**config.mk**
```make
export PLATFORM = asap7
export DESIGN_NAME = stack_seq_flat
export DESIGN_NICKNAME = d
export VERILOG_FILES = /design/src/rtl/stack_seq_if.sv /design/src/rtl/stack_seq.sv /design/src/flat_wrapper.sv
export SDC_FILE = /design/constraint.sdc
export NUM_CORES = 1
export LEC_CHECK = 0
export BUFFER_PORTS_ARGS = -buffer_cell BUFx2_ASAP7_75t_R
export CAP_MARGIN = 20
export CORE_MARGIN = 2
export CORE_UTILIZATION = 58
export CORNER = TC
export CTS_CLUSTER_SIZE = 12
export DETAILED_ROUTE_END_ITERATION = 7
export PLACE_DENSITY_LB_ADDON = 0.05
export SLEW_MARGIN = 10
export SYNTH_ARGS = -nofsm -noshare
export SYNTH_HDL_FRONTEND = slang
export SYNTH_SLANG_ARGS = --single-unit
```
**constraint.sdc**
```tcl
# times in ps, capacitances in fF
create_clock -name clk -period 640 [get_ports clk]
set_clock_uncertainty 20 [all_clocks]
set_input_delay 32 -clock clk [delete_from_list [all_inputs] [get_ports clk]]
set_output_delay 32 -clock clk [all_outputs]
set_load 1 [all_outputs]
```
**src/rtl/stack_seq_if.sv**
```systemverilog
`timescale 1ns/1ps
// -----------------------------------------------------------------------------
// stack_seq_if
//
// Purpose : Groups the signals between the stack sequencer and its
//           environment. The environment includes the op requester and the
//           external stack that supplies top/next and takes push/drop strobes.
//
// Signals :
//   op_valid, op, op_data : operation request, opcode and PUSH literal
//   op_ready              : sequencer can accept an operation
//   push, drop, D         : strobes to the external stack, push data word
//   top, next             : current top and second stack entries
//   depth                 : entry count tracked by the sequencer (7 bits)
//   err_ovf, err_udf      : sticky overflow / underflow flags
//
// Modports:
//   master : the environment (requester plus external stack)
//   slave  : the sequencer (stack_seq)
// -----------------------------------------------------------------------------
interface stack_seq_if #(
  parameter int WIDTH = 36
);
  logic             op_valid;
  logic             op_ready;
  logic [2:0]       op;
  logic [WIDTH-1:0] op_data;
  logic             push;
  logic [WIDTH-1:0] D;
  logic             drop;
  logic [WIDTH-1:0] top;
  logic [WIDTH-1:0] next;
  logic [6:0]       depth;
  logic             err_ovf;
  logic             err_udf;

  modport master (
    output op_valid, op, op_data, top, next,
    input  op_ready, push, D, drop, depth, err_ovf, err_udf
  );

  modport slave (
    input  op_valid, op, op_data, top, next,
    output op_ready, push, D, drop, depth, err_ovf, err_udf
  );
endinterface

```
**src/rtl/stack_seq.sv**
```systemverilog
`timescale 1ns/1ps
// -----------------------------------------------------------------------------
// stack_seq
//
// Purpose : Expands stack operations (PUSH, DROP, DUP, OVER, SWAP, NIP, NOP)
//           into sequences of one-cycle push/drop strobes for an external
//           stack. Every strobe is followed by a gap cycle, so strobes never
//           fall on adjacent cycles. The sequencer also tracks the stack depth.
//
// Ports   :
//   clk  - sole clock, rising edge
//   rst  - asynchronous, active-high reset
//   bus  - stack_seq_if.slave: op_valid/op_ready/op/op_data request side,
//          push/drop/D strobes, top/next stack view, depth, err_ovf/err_udf
//
// Parameters:
//   WIDTH - stack word width in bits
//   DEPTH - stack capacity in words (at most 127, since depth is 7 bits)
//
// Configuration macro:
//   STACK_SEQ_CHECK_EN - when defined, ops that would underflow or overflow
//                        are turned into NOPs and set sticky err_udf/err_ovf.
//                        When undefined, every op executes, the error flags
//                        are tied low and depth wraps modulo 128.
// -----------------------------------------------------------------------------
module stack_seq #(
  parameter int WIDTH = 36,
  parameter int DEPTH = 64
) (
  input  logic        clk,
  input  logic        rst,
  stack_seq_if.slave  bus
);

  // depth is a 7-bit count, so the capacity must fit in it.
  if (DEPTH < 1 || DEPTH > 127) begin : g_bad_depth
    $error("stack_seq: DEPTH must be in 1..127");
  end

  localparam logic [2:0] OP_NOP  = 3'd0;
  localparam logic [2:0] OP_PUSH = 3'd1;
  localparam logic [2:0] OP_DROP = 3'd2;
  localparam logic [2:0] OP_DUP  = 3'd3;
  localparam logic [2:0] OP_OVER = 3'd4;
  localparam logic [2:0] OP_SWAP = 3'd5;
  localparam logic [2:0] OP_NIP  = 3'd6;

  // Source of a pushed word.
  localparam logic [1:0] SRC_LIT  = 2'd0;
  localparam logic [1:0] SRC_TOP  = 2'd1;
  localparam logic [1:0] SRC_NEXT = 2'd2;

  typedef enum logic [1:0] {
    IDLE  = 2'd0,
    PULSE = 2'd1,
    GAP   = 2'd2
  } state_t;

  typedef struct packed {
    logic       is_push;
    logic       is_drop;
    logic [1:0] src;
  } step_t;

  // Number of strobes an opcode expands to.
  function automatic logic [2:0] step_count(input logic [2:0] o);
    logic [2:0] n;
    n = 3'd0;
    case (o)
      OP_PUSH, OP_DROP, OP_DUP, OP_OVER: n = 3'd1;
      OP_SWAP:                           n = 3'd4;
      OP_NIP:                            n = 3'd3;
      default:                           n = 3'd0;
    endcase
    return n;
  endfunction

  // Kind and data source of step idx of opcode o.
  function automatic step_t step_decode(input logic [2:0] o, input logic [1:0] idx);
    step_t s;
    s = '{is_push: 1'b0, is_drop: 1'b0, src: SRC_LIT};
    case (o)
      OP_PUSH: s = '{is_push: 1'b1, is_drop: 1'b0, src: SRC_LIT};
      OP_DROP: s = '{is_push: 1'b0, is_drop: 1'b1, src: SRC_LIT};
      OP_DUP:  s = '{is_push: 1'b1, is_drop: 1'b0, src: SRC_TOP};
      OP_OVER: s = '{is_push: 1'b1, is_drop: 1'b0, src: SRC_NEXT};
      OP_SWAP: begin
        case (idx)
          2'd0, 2'd1: s = '{is_push: 1'b0, is_drop: 1'b1, src: SRC_LIT};
          2'd2:       s = '{is_push: 1'b1, is_drop: 1'b0, src: SRC_TOP};
          default:    s = '{is_push: 1'b1, is_drop: 1'b0, src: SRC_NEXT};
        endcase
      end
      OP_NIP: begin
        case (idx)
          2'd0, 2'd1: s = '{is_push: 1'b0, is_drop: 1'b1, src: SRC_LIT};
          default:    s = '{is_push: 1'b1, is_drop: 1'b0, src: SRC_TOP};
        endcase
      end
      default: s = '{is_push: 1'b0, is_drop: 1'b0, src: SRC_LIT};
    endcase
    return s;
  endfunction

  function automatic logic [WIDTH-1:0] src_mux(input logic [1:0]       src,
                                               input logic [WIDTH-1:0] lit,
                                               input logic [WIDTH-1:0] t,
                                               input logic [WIDTH-1:0] n);
    logic [WIDTH-1:0] v;
    case (src)
      SRC_TOP:  v = t;
      SRC_NEXT: v = n;
      default:  v = lit;
    endcase
    return v;
  endfunction

  // ---------------------------------------------------------------------------
  // State
  // ---------------------------------------------------------------------------
  state_t           state_q, state_d;
  logic [2:0]       op_q, op_d;
  logic [2:0]       step_q, step_d;      // strobes already launched for op_q
  logic [WIDTH-1:0] lit_q, lit_d;
  logic [WIDTH-1:0] top_q, top_d;        // top/next snapshot taken at acceptance
  logic [WIDTH-1:0] next_q, next_d;
  logic [WIDTH-1:0] d_q, d_d;
  logic             push_q, push_d;
  logic             drop_q, drop_d;
  logic [6:0]       depth_q, depth_d;

  logic             accept;
  logic             reject;              // accepted but executed as a NOP
  logic             udf_hit;
  logic             ovf_hit;

  // The first step is launched from the live inputs at the acceptance edge;
  // later steps come from the snapshot so SWAP/NIP see pre-drop values.
  step_t            first_step;
  logic [WIDTH-1:0] first_val;
  step_t            cont_step;
  logic [WIDTH-1:0] cont_val;

  assign accept     = bus.op_valid && (state_q == IDLE);

  assign first_step = step_decode(bus.op, 2'd0);
  assign first_val  = src_mux(first_step.src, bus.op_data, bus.top, bus.next);
  assign cont_step  = step_decode(op_q, step_q[1:0]);
  assign cont_val   = src_mux(cont_step.src, lit_q, top_q, next_q);

`ifdef STACK_SEQ_CHECK_EN
  localparam logic [6:0] DEPTH_MAX = 7'(DEPTH);

  function automatic logic [6:0] entries_needed(input logic [2:0] o);
    logic [6:0] n;
    case (o)
      OP_DROP, OP_DUP:          n = 7'd1;
      OP_OVER, OP_SWAP, OP_NIP: n = 7'd2;
      default:                  n = 7'd0;
    endcase
    return n;
  endfunction

  function automatic logic is_net_push(input logic [2:0] o);
    return (o == OP_PUSH) || (o == OP_DUP) || (o == OP_OVER);
  endfunction

  logic ovf_q, udf_q;

  // depth_q is settled whenever the FSM is IDLE: the last strobe of the
  // previous op ended at least one cycle earlier.
  assign udf_hit = accept && (depth_q < entries_needed(bus.op));
  assign ovf_hit = accept && is_net_push(bus.op) && (depth_q == DEPTH_MAX);
  assign reject  = udf_hit || ovf_hit;

  always_ff @(posedge clk or posedge rst) begin
    if (rst) begin
      ovf_q <= 1'b0;
      udf_q <= 1'b0;
    end else begin
      ovf_q <= ovf_q | ovf_hit;
      udf_q <= udf_q | udf_hit;
    end
  end

  assign bus.err_ovf = ovf_q;
  assign bus.err_udf = udf_q;
`else
  assign udf_hit     = 1'b0;
  assign ovf_hit     = 1'b0;
  assign reject      = udf_hit | ovf_hit;
  assign bus.err_ovf = 1'b0;
  assign bus.err_udf = 1'b0;
`endif

  // ---------------------------------------------------------------------------
  // Next-state logic
  // ---------------------------------------------------------------------------
  always_comb begin
    state_d = state_q;
    op_d    = op_q;
    step_d  = step_q;
    lit_d   = lit_q;
    top_d   = top_q;
    next_d  = next_q;
    d_d     = d_q;
    push_d  = 1'b0;
    drop_d  = 1'b0;

    unique case (state_q)
      IDLE: begin
        if (accept) begin
          lit_d  = bus.op_data;
          top_d  = bus.top;
          next_d = bus.next;
          if (reject || (step_count(bus.op) == 3'd0)) begin
            // Empty step list: a single ready-low cycle without strobes.
            op_d    = OP_NOP;
            step_d  = 3'd0;
            state_d = GAP;
          end else begin
            op_d    = bus.op;
            step_d  = 3'd1;
            state_d = PULSE;
            push_d  = first_step.is_push;
            drop_d  = first_step.is_drop;
            if (first_step.is_push) begin
              d_d = first_val;
            end
          end
        end
      end

      PULSE: begin
        state_d = GAP;
      end

      GAP: begin
        if (step_q < step_count(op_q)) begin
          step_d  = step_q + 3'd1;
          state_d = PULSE;
          push_d  = cont_step.is_push;
          drop_d  = cont_step.is_drop;
          if (cont_step.is_push) begin
            d_d = cont_val;
          end
        end else begin
          state_d = IDLE;
        end
      end

      default: begin
        state_d = IDLE;
      end
    endcase
  end

  // depth follows the strobe that is active during this cycle.
  assign depth_d = depth_q + 7'(push_q) - 7'(drop_q);

  // ---------------------------------------------------------------------------
  // Registers
  // ---------------------------------------------------------------------------
  always_ff @(posedge clk or posedge rst) begin
    if (rst) begin
      state_q <= IDLE;
      op_q    <= OP_NOP;
      step_q  <= 3'd0;
      lit_q   <= '0;
      top_q   <= '0;
      next_q  <= '0;
      d_q     <= '0;
      push_q  <= 1'b0;
      drop_q  <= 1'b0;
      depth_q <= 7'd0;
    end else begin
      state_q <= state_d;
      op_q    <= op_d;
      step_q  <= step_d;
      lit_q   <= lit_d;
      top_q   <= top_d;
      next_q  <= next_d;
      d_q     <= d_d;
      push_q  <= push_d;
      drop_q  <= drop_d;
      depth_q <= depth_d;
    end
  end

  assign bus.op_ready = (state_q == IDLE);
  assign bus.push     = push_q;
  assign bus.drop     = drop_q;
  assign bus.D        = d_q;
  assign bus.depth    = depth_q;

endmodule

```
**src/flat_wrapper.sv**
```systemverilog
// flat-port wrapper written by rule: the top's interface ports become plain ports
module stack_seq_flat 
#(
  parameter int WIDTH = 36,
  parameter int DEPTH = 64
)
  (clk, rst, bus_op_valid, bus_op, bus_op_data, bus_top, bus_next, bus_op_ready, bus_push, bus_D, bus_drop, bus_depth, bus_err_ovf, bus_err_udf);
  stack_seq_if #(.WIDTH(WIDTH)) bus_i ();
  input  logic clk;
  input  logic rst;
  input wire logic [$bits(bus_i.op_valid)-1:0] bus_op_valid;
  input wire logic [$bits(bus_i.op)-1:0] bus_op;
  input wire logic [$bits(bus_i.op_data)-1:0] bus_op_data;
  input wire logic [$bits(bus_i.top)-1:0] bus_top;
  input wire logic [$bits(bus_i.next)-1:0] bus_next;
  output wire logic [$bits(bus_i.op_ready)-1:0] bus_op_ready;
  output wire logic [$bits(bus_i.push)-1:0] bus_push;
  output wire logic [$bits(bus_i.D)-1:0] bus_D;
  output wire logic [$bits(bus_i.drop)-1:0] bus_drop;
  output wire logic [$bits(bus_i.depth)-1:0] bus_depth;
  output wire logic [$bits(bus_i.err_ovf)-1:0] bus_err_ovf;
  output wire logic [$bits(bus_i.err_udf)-1:0] bus_err_udf;
  assign bus_i.op_valid = bus_op_valid;
  assign bus_i.op = bus_op;
  assign bus_i.op_data = bus_op_data;
  assign bus_i.top = bus_top;
  assign bus_i.next = bus_next;
  assign bus_op_ready = bus_i.op_ready;
  assign bus_push = bus_i.push;
  assign bus_D = bus_i.D;
  assign bus_drop = bus_i.drop;
  assign bus_depth = bus_i.depth;
  assign bus_err_ovf = bus_i.err_ovf;
  assign bus_err_udf = bus_i.err_udf;
  stack_seq #(.WIDTH(WIDTH), .DEPTH(DEPTH)) u_core (.clk(clk), .rst(rst), .bus(bus_i));
endmodule
```
**asap7_excerpts/config.mk**
```make
# Excerpt of asap7/config.mk
# A value set with ?= is a default, which the design's own settings replace.
export DONT_USE_CELLS          = *x1p*_ASAP7* *xp*_ASAP7*
export DONT_USE_CELLS          += SDF* ICG*
export MIN_ROUTING_LAYER       ?= M2
export MIN_CLK_ROUTING_LAYER   ?= M4
export MAX_ROUTING_LAYER       ?= M7
```
**asap7_excerpts/tech.lef**
```lef
# Excerpt of asap7/lef/asap7_tech_1x_201209.lef
LAYER M1
  TYPE ROUTING ;
  DIRECTION VERTICAL ;
  PITCH 0.036 ;
  WIDTH 0.018 ;
END M1
LAYER M2
  TYPE ROUTING ;
  DIRECTION HORIZONTAL ;
  WIDTH 0.018 ;
  PITCH 0.045 0.036 ;
END M2
LAYER M3
  TYPE ROUTING ;
  DIRECTION VERTICAL ;
  PITCH 0.036 ;
  WIDTH 0.018 ;
END M3
LAYER M4
  TYPE ROUTING ;
  DIRECTION HORIZONTAL ;
  PITCH 0.048 ;
  WIDTH 0.024 ;
END M4
LAYER M5
  TYPE ROUTING ;
  DIRECTION VERTICAL ;
  PITCH 0.048 ;
  WIDTH 0.024 ;
END M5
LAYER M6
  TYPE ROUTING ;
  DIRECTION HORIZONTAL ;
  PITCH 0.064 ;
  WIDTH 0.032 ;
END M6
LAYER M7
  TYPE ROUTING ;
  DIRECTION VERTICAL ;
  PITCH 0.064 ;
  WIDTH 0.032 ;
  TYPE ROUTING ;
  DIRECTION VERTICAL ;
END M7
# Excerpt of asap7/lef/asap7sc7p5t_28_R_1x_220121a.lef
SITE asap7sc7p5t
  CLASS CORE ;
  SIZE 0.054 BY 0.270 ;
END asap7sc7p5t
```
**asap7_excerpts/setRC.tcl**
```tcl
# Excerpt of asap7/setRC.tcl
# kohm/um and fF/um, for estimates until the routed wires are extracted.
set_layer_rc -layer M2 -resistance 4.62311E-02 -capacitance 1.84542E-01
set_layer_rc -layer M3 -resistance 3.63251E-02 -capacitance 1.53955E-01
set_layer_rc -layer M4 -resistance 2.03083E-02 -capacitance 1.89434E-01
set_layer_rc -layer M5 -resistance 1.93005E-02 -capacitance 1.71593E-01
set_layer_rc -layer M6 -resistance 1.18619E-02 -capacitance 1.76146E-01
set_layer_rc -layer M7 -resistance 1.25311E-02 -capacitance 1.47030E-01
set_wire_rc -signal -resistance 3.23151E-02 -capacitance 1.73323E-01
set_wire_rc -clock -resistance 5.13971E-02 -capacitance 1.44549E-01
```
**asap7_excerpts/cells.lib**
```liberty
/* Excerpt of the cell library that the flow read, with its values unchanged. It holds, for a
   selection of cell families, the type with the most instances after synthesis (run 1). Some cells
   of the worst setup path after synthesis (run 1) are included. Some of that path's arcs have their
   delay table, with only the index points near the path's slews and loads. All files have the units
   and conditions of the first. Everything else is left out. */
/* asap7/lib/NLDM/asap7sc7p5t_AO_RVT_TT_nldm_211120.lib.gz */
library (asap7sc7p5t_AO_RVT_TT_nldm_211120) {
  delay_model : table_lookup;
  capacitive_load_unit (1,ff);
  leakage_power_unit : "1pW";
  time_unit : "1ps";
  voltage_unit : "1V";
  nom_temperature : 25;
  nom_voltage : 0.7;
  operating_conditions (PVT_0P7V_25C) {
    process : 1;
    temperature : 25;
    voltage : 0.7;
  }
  lu_table_template (delay_template_7x7_x1) {
    variable_1 : input_net_transition;
    variable_2 : total_output_net_capacitance;
  }
  cell (AO21x2_ASAP7_75t_R) {
    area : 0.10206;
    pin (Y) {
      direction : output;
      function : "(A1 * A2) + (B)";
      max_capacitance : 92.16;
      timing () {
        related_pin : "A2";
        timing_sense : positive_unate;
        timing_type : combinational;
        cell_rise (delay_template_7x7_x1) {
          index_1 ("10, 20, 40");
          index_2 ("1.44, 2.88");
          values ( \
            "21.8529, 25.5125", \
            "24.8748, 28.5894", \
            "30.2295, 33.9394" \
          );
        }
      }
    }
    pin (A1) {
      direction : input;
      capacitance : 0.556339;
      rise_capacitance : 0.556339;
      fall_capacitance : 0.548766;
    }
    pin (A2) {
      direction : input;
      capacitance : 0.5718;
      rise_capacitance : 0.5718;
      fall_capacitance : 0.571398;
    }
    pin (B) {
      direction : input;
      capacitance : 0.572446;
      rise_capacitance : 0.565206;
      fall_capacitance : 0.572446;
    }
  }
}
/* asap7/lib/NLDM/asap7sc7p5t_INVBUF_RVT_TT_nldm_220122.lib.gz */
library (asap7sc7p5t_INVBUF_RVT_TT_nldm_211120) {
  lu_table_template (delay_template_7x7_x1) {
    variable_1 : input_net_transition;
    variable_2 : total_output_net_capacitance;
  }
  cell (BUFx12f_ASAP7_75t_R) {
    area : 0.26244;
    pin (Y) {
      direction : output;
      function : "A";
      max_capacitance : 368.64;
      timing () {
        related_pin : "A";
        timing_sense : positive_unate;
        timing_type : combinational;
        cell_fall (delay_template_7x7_x1) {
          index_1 ("10, 20");
          index_2 ("11.52, 23.04");
          values ( \
            "20.4883, 24.4453", \
            "23.9807, 27.9103" \
          );
        }
      }
    }
    pin (A) {
      direction : input;
      capacitance : 2.34288;
      rise_capacitance : 2.34288;
      fall_capacitance : 2.34141;
    }
  }
  cell (INVx1_ASAP7_75t_R) {
    area : 0.04374;
    leakage_power () {
      value : 51.1588;
    }
    pin (Y) {
      direction : output;
      function : "!A";
      max_capacitance : 46.08;
    }
    pin (A) {
      direction : input;
      capacitance : 0.619928;
      rise_capacitance : 0.619928;
      fall_capacitance : 0.619647;
    }
  }
  cell (INVx3_ASAP7_75t_R) {
    area : 0.0729;
    pin (Y) {
      direction : output;
      function : "!A";
      max_capacitance : 92.16;
      timing () {
        related_pin : "A";
        timing_sense : negative_unate;
        timing_type : combinational;
        cell_fall (delay_template_7x7_x1) {
          index_1 ("40, 80");
          index_2 ("2.88, 5.76, 11.52");
          values ( \
            "14.5221, 19.9901, 28.1584", \
            "19.1248, 26.7309, 38.0251" \
          );
        }
      }
    }
    pin (A) {
      direction : input;
      capacitance : 1.76686;
      rise_capacitance : 1.76574;
      fall_capacitance : 1.76686;
    }
  }
}
/* asap7/lib/NLDM/asap7sc7p5t_OA_RVT_TT_nldm_211120.lib.gz */
library (asap7sc7p5t_OA_RVT_TT_nldm_211120) {
  cell (OA21x2_ASAP7_75t_R) {
    area : 0.10206;
    leakage_power () {
      value : 177.822;
    }
    pin (Y) {
      direction : output;
      function : "(A1 * B) + (A2 * B)";
      max_capacitance : 92.16;
    }
    pin (A1) {
      direction : input;
      capacitance : 0.554684;
      rise_capacitance : 0.547145;
      fall_capacitance : 0.554684;
    }
    pin (A2) {
      direction : input;
      capacitance : 0.584891;
      rise_capacitance : 0.583924;
      fall_capacitance : 0.584891;
    }
    pin (B) {
      direction : input;
      capacitance : 0.572654;
      rise_capacitance : 0.572654;
      fall_capacitance : 0.565111;
    }
  }
}
/* asap7/lib/NLDM/asap7sc7p5t_SEQ_RVT_TT_nldm_220123.lib */
library (asap7sc7p5t_SEQ_RVT_TT_nldm_220123) {
  cell (DFFASRHQNx1_ASAP7_75t_R) {
    area : 0.37908;
    leakage_power () {
      value : 288.555;
    }
    pin (QN) {
      direction : output;
      function : "IQN";
      max_capacitance : 46.08;
    }
    pin (CLK) {
      direction : input;
      capacitance : 0.462899;
      rise_capacitance : 0.462899;
      fall_capacitance : 0.461096;
    }
    pin (D) {
      direction : input;
      capacitance : 0.561679;
      rise_capacitance : 0.561679;
      fall_capacitance : 0.558755;
    }
    pin (RESETN) {
      direction : input;
      capacitance : 0.73979;
      rise_capacitance : 0.73979;
      fall_capacitance : 0.737324;
    }
    pin (SETN) {
      direction : input;
      capacitance : 1.07945;
      rise_capacitance : 1.07724;
      fall_capacitance : 1.07945;
    }
    ff (IQN,IQNN) {
      clear : "!SETN";
      clocked_on : "CLK";
      next_state : "!D";
      preset : "!RESETN";
    }
  }
}
/* asap7/lib/NLDM/asap7sc7p5t_SIMPLE_RVT_TT_nldm_211120.lib.gz */
library (asap7sc7p5t_SIMPLE_RVT_TT_nldm_211120) {
  lu_table_template (delay_template_7x7_x1) {
    variable_1 : input_net_transition;
    variable_2 : total_output_net_capacitance;
  }
  cell (AND3x1_ASAP7_75t_R) {
    area : 0.08748;
    pin (Y) {
      direction : output;
      function : "(A * B * C)";
      max_capacitance : 46.08;
      timing () {
        related_pin : "B";
        timing_sense : positive_unate;
        timing_type : combinational;
        cell_fall (delay_template_7x7_x1) {
          index_1 ("20, 40, 80");
          index_2 ("0.72, 1.44");
          values ( \
            "19.7583, 22.4385", \
            "24.8667, 27.6454", \
            "31.8246, 34.7575" \
          );
        }
      }
    }
    pin (A) {
      direction : input;
      capacitance : 0.589755;
      rise_capacitance : 0.589102;
      fall_capacitance : 0.589755;
    }
    pin (B) {
      direction : input;
      capacitance : 0.553015;
      rise_capacitance : 0.553015;
      fall_capacitance : 0.541101;
    }
    pin (C) {
      direction : input;
      capacitance : 0.55229;
      rise_capacitance : 0.55229;
      fall_capacitance : 0.539277;
    }
  }
}
```
---- The excerpt's cells in the synthesized netlist (run 1) ----
instances and area
  cell                           number  area of all instances (sq um)
  DFFASRHQNx1                    161     61.032
  INVx1                          132     5.774
  OA21x2                         115     11.737
  AO21x2                         30      3.062
  AND3x1                         16      1.400
  BUFx12f                        4       1.050
  INVx3                          2       0.146
  types not in the excerpt (32)  417     44.148
  total                          877     128.348

---- Worst setup path after synthesis (run 1), arc by arc ----
Ideal clock, no wire load.
launch
  path kind ............................... register to register
  clock arrival at the launching flip-flop .. 0.0 ps
arc by arc
  cell         arc        transitions   input transition (ps)  fanout  load (fF)  arc delay (ps)
  DFFASRHQNx1  CLK to QN  rise to rise  0.0                    7       5.15       74.4
  INVx3        A to Y     rise to fall  58.1                   8       5.10       21.6
  AND3x1       B to Y     fall to fall  24.3                   2       1.03       22.0
  OA21x2       A2 to Y    fall to fall  11.3                   3       2.11       27.1
  OA211x2      C to Y     fall to fall  14.0                   1       2.34       42.6
  BUFx12f      A to Y     fall to fall  18.7                   10      11.88      23.6
  NOR2x2       A to Y     fall to rise  12.5                   10      7.60       23.9
  BUFx6f       A to Y     rise to rise  39.9                   10      5.77       27.2
  AO21x2       A2 to Y    rise to rise  13.7                   1       0.56       20.7
end of the path
  arrival time ............................ 283.1 ps
  required time ........................... 601.3 ps
  path slack .............................. 318.1 ps

==> summary.txt, run 1 <==
Floorplan
  – Core area: 216 µm²
  – Die Y: 18.9 µm
  – Die width: 18.9 µm
  – Total Die Area: 356 µm²
  – I/O pins: 162
  – Initial Utilization: 59.5%
  – Row cnt: 54

Synth
  – Synth top cells by count: DFFASRHQNx1 (161), INVx1 (132), OA21x2 (115)
  – FFs w/ async S/R, synth: 100%
  – Sequential element share of the synthesized area: 47.6%
  – Top area cells in the synthesized netlist: DFFASRHQNx1 (48%), OA21x2 (9.1%), AO221x1 (7.8%)
  – Top_reg_cell synth: DFFASRHQNx1
  – Mapped Area: 128 µm²
  – Most common cell in the netlist: DFFASRHQNx1
  – Synthesized flop and latch total: 161
  – Synth Area per Inst: 0.146 µm²
  – Synthesized instance count: 877
  – Yosys cell types: 39
  – Synth warn: 1
  – Biggest area consumer among synthesized cells: DFFASRHQNx1
  – Synth top area share: 47.6%

Worst setup path
  – Critical setup path kind: reg2reg
  – Slowest cell delay on critical path: 124 ps
  – R2r startpoint: u_core.op_q[0]
  – WP buf/inv: 1
  – Crit path depth: 6
  – CP max stage cell: AO211x2
  – CP Launch Point: u_core.op_q[0]
  – Critical path required time: 696 ps
  – CP max FO: 36
  – Crit end category: flip-flop
  – Crit path max-delay family: compound AO/OA/AOI/OAI gates
  – Worst setup SP type: flip-flop
  – CP arrival: 456 ps
  – Worst R2R Setup Slack: 240 ps
  – CP cell instances: INVx3, AO211x2, OAI21x1, AO221x1, OA211x2, AO21x2
  – Reg2reg end: u_core.bus.D[16]
  – R2r worst-path depth: 6

Timing
  – Period utilization: 62.5%
  – F_max: 2.50 GHz
  – Minimum clock period: 400 ps
  – RSZ-0062 raised after global routing: false
  – Final setup violation count: 0
  – Final hold violation count: 7
  – Min Hold Slack: -2.51 ps
  – Fin Setup TNS: 0 ps
  – Max-slew violation count: 5
  – Slew headroom: -0.363%
  – Slew @ Worst Pin: 321 ps

Hold path
  – Hold Crit Class: in2async

Route
  – Via count: 11700
  – DRC: 0
  – Final wirelength: 3.55 mm
  – 1st-pass router iterations: 4
  – DR vias/cell: 6.93
  – Number of DRC markers in iteration 0: 347
  – Antenna Nets Post-Route: 0
  – Drt wl/cell: 2.11 µm

GRT
  – First-pass GRT wire length: 5.15 mm
  – Total grt overflow: 0
  – Number of global-route vias before repair: 9955
  – Largest net degree at the start of global routing: 119
  – GR Util All Layers: 10.9%

Finish
  – Layout area overhead: 39.8%
  – Share of layout cells above drive strength 1: 56.4%
  – FILL cells: 919
  – Antenna Cells: 0
  – Fin nets: 1678

CTS
  – # H-tree levels: 4
  – PostCTS Resize Cnt: 0
  – Clock root buffer: BUFx4
  – TritonCTS buffer count: 17
  – CTS tree: done
  – Clock Latency Late Sink: 85 ps
  – Clock slew at reported path FFs: 18 ps
  – CTS sink count: 161
  – Hold Buf Count CTS: 258
  – Clock buffer depth: 2
  – # Post-CTS Setup Buffers: 0

Flow run
  – Max-Cap Viols: 0

Outcome
  – Failing checks: negative hold slack, max-slew violations
  – Status: finished with violations

Power and ir drop
  – Leak pwr: 130 nW
  – Pwr dens: 9880 nW/µm²
  – Peak VDD IR: 0.00341 V

Placement
  – Detailed Place HPWL: 1.88 mm
  – Final GP Congestion: 0.568
  – Port Buffers: 159
==> sequential cells by signal, indices dropped and copies added (netlist names) <==
register and flops:
u_core.step_q 3, u_core.bus.depth 7, u_core.next_q 36, u_core.bus.D 36
u_core.state_q 2, u_core.op_q 3, u_core.lit_q 36, u_core.bus.push 1
u_core.top_q 36, u_core.bus.drop 1
==> per-stage QoR <==
step	setup WS [ps]	cell area (µm²)	utilization (%)	instances	total power [mW]
after floorplan	150	135	-	1038	1.24
after global placement	236	145	67.1	1247	1.34
after detailed placement	237	145	67.2	1249	1.35
after CTS	246	169	78.3	1539	1.72
after global routing	230	179	83.2	1684	1.83
final	240	179	83.2	1684	1.77
==> worst min-delay path: stages <==
cell,delay [ps]
BUFx2,15
BUFx2,17
BUFx2,20
INVx4,63
==> worst max-delay path by stage <==
| stage | end | slack [ps] |
|---|---|---|
| after floorplan | u_core.bus.D[0] | 150 |
| after detailed placement | u_core.bus.D[35] | 237 |
| after global placement | u_core.bus.D[35] | 236 |
| after CTS | u_core.bus.D[24] | 246 |
| final | u_core.bus.D[16] | 240 |
| after global routing | u_core.bus.D[27] | 230 |
==> power breakdown <==
part           internal, mW  switching, mW
combinational         0.520          0.401
clock                 0.138          0.120
sequential            0.512         0.0798
==> cell type report <==
type                    count  area (µm²)  share of cell area [%]
repair buffers            571        42.0                    23.4
well taps                 108        3.15                    1.76
clock inverters            10       0.919                   0.512
flip-flops and latches    161        61.0                    34.0
tie cells                 163        7.13                    3.97
inverters                 136        6.08                    3.39
clock buffers              22        4.10                    2.28
multi-input cells         513        55.0                    30.6
==> layout by cell type (no fill, tap or decap), types with 36 or more instances in the layout <==
master	count
AO21x1	51
AO221x1	69
BUFx2	564
DFFASRHQNx1	161
INVx1	131
NAND2x1	39
OA211x2	37
OA21x2	115
OAI21x1	36
OR2x2	72
TIEHIx1	161
==> routing by layer <==
metal	routed length [µm]	track usage [%]	vias to the layer above	share of wire [%]
M6	0	0	0	0
M3	1820	23.0	1098	51
M4	471	2.87	158	13
M7	0	0	-	0
M5	163	3.50	2	4.6
M2	1090	23.7	6197	31
M1	-	-	4221	-
==> kinds of logic after synthesis <==
| family | Yosys count | share of synthesized area, % |
|---|---|---|
| simple gates | 155 | 10.9 |
| xor+xnor | 9 | 1.12 |
| other cells | 2 | 0.0682 |
| fa+ha+maj | 2 | 0.261 |
| flops | 161 | 47.6 |
| compound gates | 347 | 30.6 |
| buf+inv | 201 | 9.55 |
No activity file was read; power rests on OpenSTA's default activity.
==> run 2, diff against run 1 <==
- clock period: 640 -> 406 ps (I/O delays scaled with it)
==> summary.txt, run 2 (synthesis gave the netlist of run 1 again) <==
Route
  – Via count: 12000 (+2.7%)
  – M3 wire length: 1.89 mm (+4.2%)
  – Number of DRC markers in iteration 0: 295 (-15%)
  – DRC: 0 (unchanged)
  – M4 WL: 534 µm (+13%)
  – Drt wl/cell: 2.11 µm (+0.23%)
  – DR vias/cell: 6.87 (-0.94%)
  – Final wirelength: 3.68 mm (+3.9%)
  – Antenna Nets Post-Route: 0 (unchanged)
  – 1st-pass router iterations: 4 (unchanged)
  – Wl on M2: 1.09 mm (-0.18%)

Power and ir drop
  – Pwr dens: 15300 nW/µm² (+55%)
  – Peak VDD IR: 0.00518 V (+52%)
  – Leak pwr: 137 nW (+5.5%)

Worst setup path
  – R2r startpoint: u_core.op_q[2]
  – Critical setup path kind: reg2reg
  – Crit path depth: 7 (+1)
  – Crit path max-delay family: compound AO/OA/AOI/OAI gates
  – R2r worst-path depth: 7 (+1)
  – CP arrival: 412 ps (-43 ps)
  – WP buf/inv: 2 (+1)
  – Critical path required time: 451 ps (-244 ps)
  – CP max stage cell: DFFASRHQNx1
  – CP max FO: 36 (unchanged)
  – Crit end category: flip-flop
  – CP most frequent cell: OA211x2
  – Worst setup SP type: flip-flop
  – CP cell instances: INVx3, AND3x1, OA21x2, OA211x2, BUFx3, OA211x2, AO21x2
  – Slowest cell delay on critical path: 84 ps (-39 ps)
  – Reg2reg end: u_core.bus.D[19]
  – Worst R2R Setup Slack: 39 ps (-201 ps)

Finish
  – Commonest non-fill, non-tap cells in the layout: BUFx2 (612), DFFASRHQNx1 (161), TIEHIx1 (161)
  – Layout area overhead: 44.7%
  – FILL cells: 864 (-6.0%)
  – Commonest non-fill, non-tap cell in the layout: BUFx2
  – Fin nets: 1740 (+3.7%)
  – Share of layout cells above drive strength 1: 58.1% (+1.6 points)
  – Antenna Cells: 0 (unchanged)

Floorplan
  – Core area: 216 µm² (unchanged)
  – Die width: 18.9 µm (unchanged)
  – Initial Utilization: 59.5% (unchanged)
  – Die Y: 18.9 µm (unchanged)
  – Row cnt: 54 (unchanged)
  – Total Die Area: 356 µm² (unchanged)
  – I/O pins: 162 (unchanged)

CTS
  – Clock Latency Late Sink: 86 ps (about the same)
  – Clock root buffer: BUFx4
  – Clock buffer depth: 2 (unchanged)
  – CTS sink count: 161 (unchanged)
  – PostCTS Resize Cnt: 0 (unchanged)
  – TritonCTS buffer count: 17 (unchanged)
  – # H-tree levels: 4 (unchanged)
  – Clock slew at reported path FFs: 19 ps (about the same)
  – CTS tree: done

Timing
  – F_max: 2.72 GHz (+9.0%)
  – Slew @ Worst Pin: 210 ps (-112 ps)
  – Minimum clock period: 367 ps (-33.0 ps)
  – Final setup violation count: 0 (unchanged)
  – Slew headroom: 34.5% (+35 points)
  – Fin Setup TNS: 0 ps (unchanged)
  – Max-slew violation count: 0 (-5)
  – Period utilization: 90.4% (+28 points)
  – RSZ-0062 raised after global routing: false
  – Min Hold Slack: 5.29 ps (+7.80 ps)
  – Final hold violation count: 0 (-7)

Flow run
  – Max-Cap Viols: 0 (unchanged)

Placement
  – Final GP Congestion: 0.570 (+0.35%)
  – Port Buffers: 159 (unchanged)
  – Detailed Place HPWL: 2.01 mm (+6.8%)

Hold path
  – WHS Path Cells: 6
  – Hold Crit Class: in2reg
  – Hold_sp: bus_top[33]
  – Hold EP: u_core.top_q[33]

GRT
  – GR Util All Layers: 11.0% (+0.051 points)
  – Total grt overflow: 0 (unchanged)
  – First-pass GRT wire length: 5.17 mm (+0.49%)
  – Largest net degree at the start of global routing: 150 (+26%)
  – Number of global-route vias before repair: 10100 (+1.3%)

Outcome
  – Status: finished clean
run 2: final cells by class:
cell class / count / area, µm² / area share, %
Sequential cell: 161 / 61.0 / 32.9
Multi-Input combinational cell: 513 / 55.0 / 29.6
Timing Repair Buffer: 633 / 47.3 / 25.5
Tie cell: 163 / 7.13 / 3.84
Inverter: 136 / 6.08 / 3.27
Clock buffer: 21 / 4.02 / 2.17
Tap cell: 108 / 3.15 / 1.70
Clock inverter: 11 / 1.94 / 1.04
run 2: worst max path at each step:
| stage | start | end |
|---|---|---|
| 2_1_floorplan | u_core.op_q[0] | u_core.bus.D[27] |
| 3_3_place_gp | u_core.op_q[0] | u_core.bus.D[21] |
| 3_5_place_dp | u_core.op_q[2] | u_core.bus.D[26] |
| 4_1_cts | u_core.op_q[0] | u_core.bus.D[14] |
| 5_1_grt | u_core.op_q[0] | u_core.bus.D[19] |
| 6_report | u_core.op_q[2] | u_core.bus.D[19] |
run 2: timing repair:
item	CTS	global route
endpoints found under the hold margin	224	197
hold buffers	261	191
endpoints found under the setup margin	0	0
setup buffers	0	0
run 2: worst reg2reg max path: stages (launching register included):
cell,delay [ps]
DFFASRHQNx1,84
INVx3,27
AND3x1,32
OA21x2,27
OA211x2,33
BUFx3,54
OA211x2,54
AO21x2,18
run 2: layer usage:
layer,global-route usage [%],up-vias,part of all wire [%]
M1,-,4345,-
M2,24.0,6366,30
M3,22.8,1142,51
M4,3.13,139,14
M5,3.45,0,4.5
M6,0,0,0
M7,0,-,0
run 2: where the power goes:
group	internal (mW)	leakage, nW	switching (mW)
sequential	0.807	29.2	0.126
clock	0.219	7.31	0.200
combinational	0.841	101	0.647
run 2: metrics by stage:
step	util, %	instance area [µm²]	std cells	total power, mW	setup slack [ps]
global placement	68.0	147	1262	2.13	53.4
floorplan	-	135	1038	1.96	84.1
detailed placement	68.0	147	1262	2.15	51.1
global route	86.1	186	1746	2.92	32.1
CTS	79.6	172	1555	2.73	46.7
finish	86.1	186	1746	2.84	38.9
==> run 3, diff against run 2 <==
- CTS_CLUSTER_SIZE: 12 -> 24
- clock period: 406 -> 404 ps (I/O delays scaled with it)
==> summary.txt, run 3 (synthesis gave the netlist of run 1 again) <==
Outcome
  – Status: finished clean

Power and ir drop
  – Leak pwr: 137 nW (-0.40%)
  – Total power: 2.84 mW (about the same)
  – Peak VDD IR: 0.00516 V (-0.41%)
  – Pwr dens: 15400 nW/µm² (+0.51%)

Worst setup path
  – CP arrival: 413 ps (about the same)
  – Crit end category: flip-flop
  – Worst setup SP type: flip-flop
  – WP buf/inv: 2 (unchanged)
  – Slowest cell delay on critical path: 85 ps (about the same)
  – CP max FO: 36 (unchanged)
  – Crit path max-delay family: compound AO/OA/AOI/OAI gates
  – Critical setup path kind: reg2reg
  – CP most frequent cell: OA211x2
  – Critical path required time: 448 ps (-3 ps)
  – CP max stage cell: DFFASRHQNx1
  – CP cell instances: INVx3, AND3x1, OA21x2, OA211x2, BUFx3, OA211x2, AO21x1

Finish
  – Commonest non-fill, non-tap cells in the layout: BUFx2 (614), DFFASRHQNx1 (161), TIEHIx1 (161)
  – Antenna Cells: 0 (unchanged)
  – Share of layout cells above drive strength 1: 58.1% (unchanged)
  – Fin nets: 1740 (unchanged)
  – Final non-filler cell area: 185 µm² (-0.49%)
  – Fin cells: 1746 (unchanged)
  – FILL cells: 873 (+1.0%)
  – Commonest non-fill, non-tap cell in the layout: BUFx2
  – Layout area overhead: 44.0%

Floorplan
  – Die Y: 18.9 µm (unchanged)
  – Core area: 216 µm² (unchanged)
  – Total Die Area: 356 µm² (unchanged)
  – Initial Utilization: 59.5% (unchanged)
  – Die width: 18.9 µm (unchanged)
  – I/O pins: 162 (unchanged)
  – Row cnt: 54 (unchanged)

Timing
  – Fin Setup TNS: 0 ps (unchanged)
  – Period utilization: 91.2% (+0.80 points)
  – Final setup violation count: 0 (unchanged)
  – Minimum clock period: 368 ps (+1.44 ps)
  – F_max: 2.71 GHz (-0.39%)
  – Min Hold Slack: 4.19 ps (-1.10 ps)
  – Slew headroom: 33.9% (-0.58 points)
  – Slew @ Worst Pin: 211 ps (+1.85 ps)
  – Final hold violation count: 0 (unchanged)
  – RSZ-0062 raised after global routing: false
  – Max-slew violation count: 0 (unchanged)

Placement
  – Detailed Place HPWL: 2.02 mm (+0.60%)
  – Dpl cell area: 147 µm² (about the same)
  – Final GP Congestion: 0.572 (+0.44%)
  – Port Buffers: 159 (unchanged)
  – # placed instances: 1262 (unchanged)

Flow run
  – Max-Cap Viols: 0 (unchanged)

CTS
  – PostCTS Resize Cnt: 0 (unchanged)
  – Clock Latency Late Sink: 85 ps (about the same)
  – Hold Buf Count CTS: 261 (unchanged)
  – # H-tree levels: 4 (unchanged)
  – Clock root buffer: BUFx4
  – CTS sink count: 161 (unchanged)
  – Clock buffer depth: 2 (unchanged)
  – # Post-CTS Setup Buffers: 0 (unchanged)
  – TritonCTS buffer count: 17 (unchanged)
  – Clock slew at reported path FFs: 15 ps (-3 ps)
  – CTS tree: done

Hold path
  – Hold Crit Class: in2reg

GRT
  – Number of global-route vias before repair: 10100 (+0.12%)
  – First-pass GRT wire length: 5.19 mm (+0.35%)
  – GR Util All Layers: 11.0% (+0.078 points)
  – Largest net degree at the start of global routing: 150 (unchanged)
  – Total grt overflow: 0 (unchanged)

Route
  – Drt wl/cell: 2.13 µm (+1.1%)
  – Via count: 11900 (-0.80%)
  – 1st-pass router iterations: 4 (unchanged)
  – DR vias/cell: 6.81 (-0.80%)
  – Final wirelength: 3.73 mm (+1.1%)
  – Antenna Nets Post-Route: 0 (unchanged)
  – DRC: 0 (unchanged)
  – Number of DRC markers in iteration 0: 291 (-1.4%)
==> run 3: cell types whose count changed in the layout (fill, tap and decap cells not counted), sizes merged <==
cell and change:
BUF +1, CKINVDC -3, INV +2
==> run 3: area by class of cell <==
class                      instances  area, µm²  share of cell area [%]
multi-input combinational        513       55.0                    29.8
clock inverter                    10       1.12                   0.608
sequential                       161       61.0                    33.0
clock buffer                      22       3.99                    2.16
timing repair buffer             633       47.3                    25.6
tap                              108       3.15                    1.70
inverter                         136       6.08                    3.29
tie                              163       7.13                    3.86
==> run 3: where the power goes <==
part	internal, mW	total, mW	switching [mW]
combinational	0.844	1.50	0.652
clock	0.213	0.405	0.192
sequential	0.811	0.939	0.128
total	1.87	2.84	0.971
==> run 3: per-stage QoR <==
step | utilization [%] | worst slack (ps)
6_report | 85.6 | 35.5
5_1_grt | 85.6 | 28.9
4_1_cts | 79.2 | 41.9
3_5_place_dp | 68.0 | 46.1
3_3_place_gp | 68.0 | 51.8
2_1_floorplan | - | 82.1
==> run 3: worst reg2reg max path, stage by stage (launching register included) <==
cell and delay (ps):
DFFASRHQNx1 85, INVx3 28, AND3x1 32, OA21x2 27, OA211x2 33, BUFx3 53
OA211x2 51, AO21x1 19
==> run 3: layer usage <==
layer	up-vias	GRT usage, %	wire length (µm)
M7	-	0	0
M6	0	0	0
M5	0	2.88	142
M4	155	3.54	502
M3	1071	23.5	2000
M2	6325	23.7	1080
M1	4345	-	-
==> run 3: path summary, 6_finish.rpt <==
kind                                       start           endpoint  slack (ps)  cells past startpoint
max in group asynchronous                    rst  u_core.next_q[21]         232                      7
worst min-delay path                   bus_op[0]  u_core.state_q[1]           4                      6
worst max-delay path              u_core.op_q[0]   u_core.bus.D[21]          36                      7
worst min register to register  u_core.step_q[2]   u_core.step_q[2]          41                      1
min in group asynchronous                    rst   u_core.lit_q[21]           6                      6
worst max register to register    u_core.op_q[0]   u_core.bus.D[21]          36                      7
